<file path="config.mk">
export PLATFORM = ihp-sg13g2
export DESIGN_NAME = right_shift_seq_flat
export DESIGN_NICKNAME = d
export VERILOG_FILES = /design/src/rtl/right_shift_seq_if.sv /design/src/rtl/right_shift_seq.sv /design/src/flat_wrapper.sv
export SDC_FILE = /design/constraint.sdc
export NUM_CORES = 1
export LEC_CHECK = 0
export CORE_UTILIZATION = 40
export CTS_BUF_LIST = sg13g2_buf_2 sg13g2_buf_4 sg13g2_buf_8
export DETAILED_ROUTE_END_ITERATION = 8
export DONT_BUFFER_PORTS = 1
export SLEW_MARGIN = 20
export SYNTH_ARGS = -nofsm -noshare
export SYNTH_HDL_FRONTEND = slang
export SYNTH_SLANG_ARGS = --single-unit
</file>
<file path="constraint.sdc">
create_clock -name clk -period 1.5 [get_ports clk]
set_input_delay 0.225 -clock clk [delete_from_list [all_inputs] [get_ports clk]]
set_output_delay 0.225 -clock clk [all_outputs]
set_load 0.01 [all_outputs]
</file>
<file path="src/rtl/right_shift_seq_if.sv">
// Request/response bundle for the iterative right-shift unit.
// The datapath controller drives the master side; the shifter is the slave.
interface right_shift_seq_if #(
    parameter int WIDTH   = 32,
    parameter int SHAMT_W = 5
);
    logic               start;
    logic [WIDTH-1:0]   value_in;
    logic [SHAMT_W-1:0] shamt;
    logic               arith;
    logic               busy;
    logic               done;
    logic [WIDTH-1:0]   result;

    modport master (
        output start, value_in, shamt, arith,
        input  busy, done, result
    );

    modport slave (
        input  start, value_in, shamt, arith,
        output busy, done, result
    );
endinterface

</file>
<file path="src/rtl/right_shift_seq.sv">
// Multi-cycle logical/arithmetic right shifter, up to STEP bits per cycle.
// start/busy/done handshake; result only updates on entry to DONE.
module right_shift_seq #(
    parameter int WIDTH   = 32,
    parameter int SHAMT_W = 5,
    parameter int STEP    = 1
) (
    input  logic            clk,
    input  logic            reset,
    right_shift_seq_if.slave bus
);
    typedef enum logic [1:0] {
        S_IDLE,
        S_SHIFT,
        S_DONE
    } state_t;

    localparam logic [SHAMT_W-1:0] LP_STEP = SHAMT_W'(STEP);

    state_t             r_state;
    state_t             w_state_nxt;
    logic [WIDTH-1:0]   r_work;
    logic [WIDTH-1:0]   w_work_nxt;
    logic [WIDTH-1:0]   r_result;
    logic [WIDTH-1:0]   w_result_nxt;
    logic [SHAMT_W-1:0] r_rem;
    logic [SHAMT_W-1:0] w_rem_nxt;
    logic               r_fill;
    logic               w_fill_nxt;
    logic               w_accept;
    logic [SHAMT_W-1:0] w_k;
    logic [SHAMT_W-1:0] w_rem_sub;
    logic [WIDTH-1:0]   w_fill_mask;
    logic [WIDTH-1:0]   w_shifted;

    // A new op may start from DONE as well as IDLE, giving back-to-back issue
    assign w_accept    = bus.start && (r_state != S_SHIFT);
    assign w_k         = (r_rem < LP_STEP) ? r_rem : LP_STEP;
    assign w_rem_sub   = r_rem - w_k;
    assign w_fill_mask = r_fill ? ~({WIDTH{1'b1}} >> w_k) : '0;
    assign w_shifted   = (r_work >> w_k) | w_fill_mask;

    always_comb begin
        w_state_nxt  = r_state;
        w_work_nxt   = r_work;
        w_rem_nxt    = r_rem;
        w_fill_nxt   = r_fill;
        w_result_nxt = r_result;
        unique case (r_state)
            S_IDLE, S_DONE: begin
                w_state_nxt = S_IDLE;
                if (w_accept) begin
                    w_work_nxt = bus.value_in;
                    w_rem_nxt  = bus.shamt;
                    w_fill_nxt = bus.arith & bus.value_in[WIDTH-1];
                    if (bus.shamt == '0) begin
                        w_state_nxt  = S_DONE;
                        w_result_nxt = bus.value_in;
                    end else begin
                        w_state_nxt = S_SHIFT;
                    end
                end
            end
            S_SHIFT: begin
                w_work_nxt = w_shifted;
                w_rem_nxt  = w_rem_sub;
                if (w_rem_sub == '0) begin
                    w_state_nxt  = S_DONE;
                    w_result_nxt = w_shifted;
                end
            end
            default: begin
                w_state_nxt = S_IDLE;
            end
        endcase
    end

    always_ff @(posedge clk) begin
        if (reset) begin
            r_state  <= S_IDLE;
            r_work   <= '0;
            r_rem    <= '0;
            r_fill   <= 1'b0;
            r_result <= '0;
        end else begin
            r_state  <= w_state_nxt;
            r_work   <= w_work_nxt;
            r_rem    <= w_rem_nxt;
            r_fill   <= w_fill_nxt;
            r_result <= w_result_nxt;
        end
    end

    assign bus.busy   = (r_state == S_SHIFT);
    assign bus.done   = (r_state == S_DONE);
    assign bus.result = r_result;
endmodule

</file>
<file path="src/flat_wrapper.sv">
// flat-port wrapper written by rule: the top's interface ports become plain ports
module right_shift_seq_flat 
#(
    parameter int WIDTH   = 32,
    parameter int SHAMT_W = 5,
    parameter int STEP    = 1
)
  (clk, reset, bus_start, bus_value_in, bus_shamt, bus_arith, bus_busy, bus_done, bus_result);
  right_shift_seq_if #(.WIDTH(WIDTH), .SHAMT_W(SHAMT_W)) bus_i ();
  input  logic clk;
  input  logic reset;
  input wire logic [$bits(bus_i.start)-1:0] bus_start;
  input wire logic [$bits(bus_i.value_in)-1:0] bus_value_in;
  input wire logic [$bits(bus_i.shamt)-1:0] bus_shamt;
  input wire logic [$bits(bus_i.arith)-1:0] bus_arith;
  output wire logic [$bits(bus_i.busy)-1:0] bus_busy;
  output wire logic [$bits(bus_i.done)-1:0] bus_done;
  output wire logic [$bits(bus_i.result)-1:0] bus_result;
  assign bus_i.start = bus_start;
  assign bus_i.value_in = bus_value_in;
  assign bus_i.shamt = bus_shamt;
  assign bus_i.arith = bus_arith;
  assign bus_busy = bus_i.busy;
  assign bus_done = bus_i.done;
  assign bus_result = bus_i.result;
  right_shift_seq #(.WIDTH(WIDTH), .SHAMT_W(SHAMT_W), .STEP(STEP)) u_core (.clk(clk), .reset(reset), .bus(bus_i));
endmodule
</file>
==> impl_metrics.env, run 1 <==
export IMPL_numCtsBuffers=17
export IMPL_min_from="bus_arith"
export IMPL_postRouteAntennaNets=0
export IMPL_setup_violations=0
export IMPL_n_tap_cell=0
export IMPL_worst_ep_required_time_ps=1720
export IMPL_ir_worst_vdd_mv=5.21
export IMPL_antenna_found_initial=0
export IMPL_core_mm2=0.0171
export IMPL_fin_ws_ps=109
export IMPL_syn2layout_area_growth_pct=16.1
export IMPL_gp_congestion=0.490
export IMPL_netlist_area_mm2=0.00714
export IMPL_ys_warn_count=1
export IMPL_die_area_mm2=0.0284
export IMPL_drt_iter0_markers=235
export IMPL_fin_skew_ps=3.43
export IMPL_maxCapViolations=0
export IMPL_r2r_start="u_core.r_rem[4]"
export IMPL_hp_class="in2reg"
export IMPL_synthFlopType="dfrbpq_1"
export IMPL_grt_pass1_vias=3596
export IMPL_vias=3538
export IMPL_power_density_mw_per_mm2=588
export IMPL_p_leak_nw=586
export IMPL_period_minus_slack_ps=1390
export IMPL_synth_most_common_cell="dfrbpq_1"
export IMPL_fmax_ghz=0.719
export IMPL_endpoint_kind="flip-flop"
export IMPL_cp_startpoint="u_core.r_rem[4]"
export IMPL_drv_fanout=1
export IMPL_clk_pin_slew_ps=30
export IMPL_synth_area_leader_cell="dfrbpq_1"
export IMPL_num_fill_cells=1013
export IMPL_fp_dieW_um=169
export IMPL_start_util_pct=41.8
export IMPL_rsz0062_at_grt="no"
export IMPL_syn_instance_count=418
export IMPL_final_util_pct=48.5
export IMPL_dp_slack_ps=125
export IMPL_grt_max_degree=17
export IMPL_rows=34
export IMPL_ys_seq_area_share_pct=49.4
export IMPL_drt_wl_total_um=15500
export IMPL_cts_tree="built"
export IMPL_viasPerCell=6.48
export IMPL_syn_avg_cell_area_um2=17.1
export IMPL_hold_viol=0
export IMPL_synth_seq_cells=72
export IMPL_die_h_um=169
export IMPL_grt_usage_pct=7.65
export IMPL_clock_sinks=72
export IMPL_ioPinCount=75
export IMPL_finalNetCount=581
export IMPL_crit_type="reg2reg"
export IMPL_dp_hpwl_um=12000
export IMPL_period_share_pct=92.7
export IMPL_htreeDepth=4
export IMPL_timing_setup_tns_ps=0
export IMPL_critPathMaxFanout=8
export IMPL_outcome="finished, violations left"
export IMPL_wl_per_cell_um=28.4
export IMPL_ctsResizeCount=0
export IMPL_firstDrtPassIters=4
export IMPL_synth_top_cell_area_share_pct=49.4
export IMPL_final_max_slew_viol_count=0
export IMPL_ctsLongestPathBuffers=2
export IMPL_drive_above_1_share_pct=5.86
export IMPL_synth_top_cells_by_count="72 x dfrbpq_1, 69 x nor2_1, 66 x a221oi_1, 36 x inv_1, 36 x o21ai_1"
export IMPL_slew_headroom_pct=90.3
export IMPL_clk_insertion_delay_late_ps=330
export IMPL_critPathArrivalTime_ps=1610
export IMPL_yosys_top_cells_area="dfrbpq_1 49%, a221oi_1 13%, nor2_1 7.0%, and4_1 6.5%, a21o_1 5.7%"
export IMPL_critPathLaunchType="flip-flop"
export IMPL_power_mw=4.87
export IMPL_clockRootBuffer="buf_4"
export IMPL_drc=0
export IMPL_overflow=0
export IMPL_portBuffers=0
export IMPL_worst_pin_slew_ps=242
export IMPL_grt_pass1_wl_um=24500
export IMPL_ys_types=28
export IMPL_num_antenna_cells=0
export IMPL_violations="max-fanout violations"
## through the flow
stage | cells | instance area, um^2 | hold slack [ps]
floorplan | 489 | 7660 | 266
global placement | 519 | 7830 | 279
detailed placement | 519 | 7830 | 284
CTS | 545 | 8280 | 4.85
global route | 546 | 8290 | 1.82
finish | 546 | 8290 | 18.4
## layout by cell type (no fill, tap or decap), types with 3 or more instances in the layout
| master | Yosys | layout |
|---|---|---|
| and4_1 | 32 | 32 |
| nand2_1 | 3 | 3 |
| buf_2 | 5 | 6 |
| buf_8 | 3 | 19 |
| nand2b_1 | 4 | 4 |
| buf_1 | 30 | 62 |
| dfrbpq_1 | 72 | 72 |
| a221oi_1 | 66 | 66 |
| tiehi | 1 | 72 |
| nor2_1 | 69 | 69 |
| a21o_1 | 32 | 32 |
| o21ai_1 | 36 | 36 |
| a21oi_1 | 5 | 5 |
| inv_1 | 36 | 44 |
## sequential cells by signal, summed over array words and instances, names as in the netlist
| register | count |
|---|---|
| u_core.bus.result | 32 |
| u_core.r_rem | 5 |
| u_core.r_work | 32 |
| u_core.r_state | 2 |
| u_core.r_fill | 1 |
## kinds of logic after synthesis
kind of cell | share of synthesized area (%)
simple gates | 16.8
compound gates | 25.0
flops | 49.4
buf+inv | 8.66
other cells | 0.102
## per-layer routing
metal | GRT usage, % | vias up | wire, um
Metal2 | 18.9 | 1650 | 7990
Metal4 | 0 | 0 | 387
Metal3 | 12.4 | 96 | 7150
Metal5 | 0 | - | 0
Metal1 | - | 1792 | -
## worst paths after layout
| path | slack, ps | endpoint | cells past startpoint |
|---|---|---|---|
| worst max-delay path | 110 | u_core.bus.result[14] | 6 |
| worst min register to register | 300 | u_core.r_work[0] | 2 |
| worst max register to register | 110 | u_core.bus.result[14] | 6 |
| worst min-delay path | 20 | u_core.r_fill | 2 |
## power by group
group          internal, mW  switching (mW)  total [mW]
Clock                 0.819           0.547        1.37
Sequential             2.83          0.0818        2.91
Combinational         0.218           0.378       0.596
## repair_timing
action	CTS	global route
hold endpoints to repair	6	1
hold buffers	1	1
setup buffers	0	0
## cell type report
| class | instances | area, um^2 | area share (%) |
|---|---|---|---|
| Clock buffer | 17 | 392 | 4.73 |
| Clock inverter | 8 | 43.5 | 0.525 |
| Inverter | 36 | 196 | 2.36 |
| Multi-Input combinational cell | 267 | 2990 | 36.1 |
| Sequential cell | 72 | 3530 | 42.5 |
| Tie cell | 72 | 523 | 6.30 |
| Timing Repair Buffer | 74 | 622 | 7.50 |
## worst max-delay path, stage by stage, from the launching register on
cell	delay [ps]
dfrbpq_1	210
nor4_2	260
a21oi_2	140
buf_4	130
buf_1	150
a221oi_1	240
a21o_1	150
(Power assumes the default switching activity.)
==> inputs of run 2 (changes only) <==
==> constraint.sdc (replaced) <==
create_clock -name clk -period 1.5 [get_ports clk]
set_input_delay 0 -clock clk [delete_from_list [all_inputs] [get_ports clk]]
set_output_delay 0 -clock clk [all_outputs]
set_load 0.01 [all_outputs]
==> run 2 against run 1 <==
Compared with the run above:
- the flow still finishes with violations (max-fanout violations)
- flip-flop and latch count did not move
- non-clock buffer count rose by 44
- worst hold slack improved by 21 ps
- clock-buffer cell count did not move
- setup slack got worse by 54 ps
- maximum frequency fell by 3.7%
- design area rose by 8.4%
- critical path depth rose by 2
- utilization rose by 4.1 points
- critical path type unchanged
==> impl_metrics.env, run 2 (same netlist as run 1, synthesis figures left out) <==
export IMPL_crit_chain="nor4_2, buf_1, nand2_2, buf_1, buf_1, buf_1, and4_1, a21o_1"
export IMPL_cts_tree="built"
export IMPL_slew_headroom_pct=89.6
export IMPL_clockRootBuffer="buf_4"
export IMPL_die_area_mm2=0.0284
export IMPL_maxCapViolations=0
export IMPL_period_minus_slack_ps=1440
export IMPL_ioPinCount=75
export IMPL_min_from="bus_start"
export IMPL_drive_above_1_share_pct=5.25
export IMPL_placed_cells=519
export IMPL_worst_ep_required_time_ps=1720
export IMPL_syn2layout_area_growth_pct=25.9
export IMPL_violations="max-fanout violations"
export IMPL_critPathLaunchType="flip-flop"
export IMPL_critPathMaxFanout=8
export IMPL_overflow=0
export IMPL_max_stage_delay_ps=270
export IMPL_cpMostUsedCell="buf_1"
export IMPL_antenna_found_initial=0
export IMPL_clk_insertion_delay_late_ps=330
export IMPL_outcome="finished, violations left"
export IMPL_ctsLongestPathBuffers=2
export IMPL_fin_ws_ps=55.3
export IMPL_final_cells=590
export IMPL_wl_per_cell_um=26.8
export IMPL_holdPathEnd="u_core.r_work[24]"
export IMPL_reg2regPathDepth=8
export IMPL_dp_hpwl_um=12200
export IMPL_cp_top_family="buffers and inverters"
export IMPL_drc=0
export IMPL_fmax_ghz=0.692
export IMPL_whs_ps=39.3
export IMPL_holdPathStages=3
export IMPL_period_share_pct=96.3
export IMPL_drt_wl_total_um=15800
export IMPL_rr_endpoint="u_core.bus.result[2]"
export IMPL_p_leak_nw=554
export IMPL_clk_pin_slew_ps=30
export IMPL_gp_congestion=0.489
export IMPL_vias=3681
export IMPL_rows=34
export IMPL_dp_slack_ps=79.8
export IMPL_n_tap_cell=0
export IMPL_hp_class="in2reg"
export IMPL_setup_violations=0
export IMPL_endpoint_kind="flip-flop"
export IMPL_wl_metal2_um=8240
export IMPL_ir_worst_vdd_mv=9.04
export IMPL_grt_pass1_wl_um=25100
export IMPL_drv_fanout=1
export IMPL_postRouteAntennaNets=0
export IMPL_critPathArrivalTime_ps=1660
export IMPL_fin_area_mm2=0.00899
export IMPL_core_mm2=0.0171
export IMPL_clock_sinks=72
export IMPL_r2r_start="u_core.r_rem[4]"
export IMPL_htreeDepth=4
export IMPL_dpl_cell_area_mm2=0.00783
export IMPL_crit_type="reg2reg"
export IMPL_start_util_pct=41.8
export IMPL_power_density_mw_per_mm2=551
export IMPL_drt_iter0_markers=224
export IMPL_viasPerCell=6.24
export IMPL_power_mw=4.96
export IMPL_die_h_um=169
export IMPL_crit_slowest_cell="nor4_2"
export IMPL_layout_common_cells="72 x dfrbpq_1, 72 x tiehi, 69 x nor2_1"
export IMPL_grt_pass1_vias=3786
export IMPL_wl_metal4_um=433
export IMPL_worst_pin_slew_ps=260
export IMPL_timing_setup_tns_ps=0
export IMPL_num_antenna_cells=0
export IMPL_numCtsBuffers=17
export IMPL_portBuffers=0
export IMPL_final_util_pct=52.6
export IMPL_finalNetCount=625
export IMPL_fp_dieW_um=169
export IMPL_wl_metal3_um=7090
export IMPL_final_max_slew_viol_count=0
export IMPL_r2r_setup_slack_ps=60
export IMPL_hold_viol=0
export IMPL_grt_max_degree=17
export IMPL_firstDrtPassIters=4
export IMPL_fin_skew_ps=4.31
export IMPL_grt_usage_pct=7.78
export IMPL_crit_buf_inv=4
## run 2: cell count changes in the layout (fill, tap and decap cells not counted)
cell	change
dlygate4sd3_1	+41
buf_4	-1
buf_1	+4
buf_8	+1
buf_2	-1
## run 2: area by class of cell
type,instances,area (um^2)
clock buffer,17,392
clock inverter,8,43.5
fill,969,8100
inverter,36,196
multi-input combinational,267,2990
sequential,72,3530
tie,72,523
timing repair buffer,118,1320
## run 2: repair_timing
item / in CTS / in global routing
hold buffers: 43 / 0
gates resized for setup: 0 / 1
endpoints found under the setup margin: 0 / 4
hold endpoints to repair: 72 / 0
setup buffers: 0 / 3
## run 2: tightest hold or removal path, cell delays in order
cell and delay [ps]:
nor2b_1 70, nor2_2 160, a221oi_1 100
## run 2: power by group
group	internal [mW]	switching, mW
sequential	2.83	0.0822
combinational	0.286	0.407
clock	0.819	0.531
## run 2: layer usage
| layer | up-vias | track usage, % | share of wire, % |
|---|---|---|---|
| Metal1 | 1890 | - | - |
| Metal2 | 1683 | 19.6 | 52 |
| Metal3 | 103 | 12.4 | 45 |
| Metal4 | 5 | 0 | 2.7 |
| Metal5 | - | 0 | 0.23 |
## run 2: how the worst max path moves through the flow
| stage | startpoint | endpoint | slack, ps | cells after the start |
|---|---|---|---|---|
| finish | u_core.r_rem[4] | u_core.bus.result[2] | 60 | 8 |
| global placement | u_core.r_rem[4] | u_core.bus.result[14] | 190 | 6 |
| CTS | u_core.r_rem[4] | u_core.bus.result[19] | 70 | 6 |
| floorplan | u_core.r_rem[4] | u_core.bus.result[10] | 390 | 6 |
| global route | u_core.r_rem[3] | u_core.bus.result[17] | -10 | 6 |
| detailed placement | u_core.r_rem[2] | u_core.bus.result[19] | 80 | 6 |
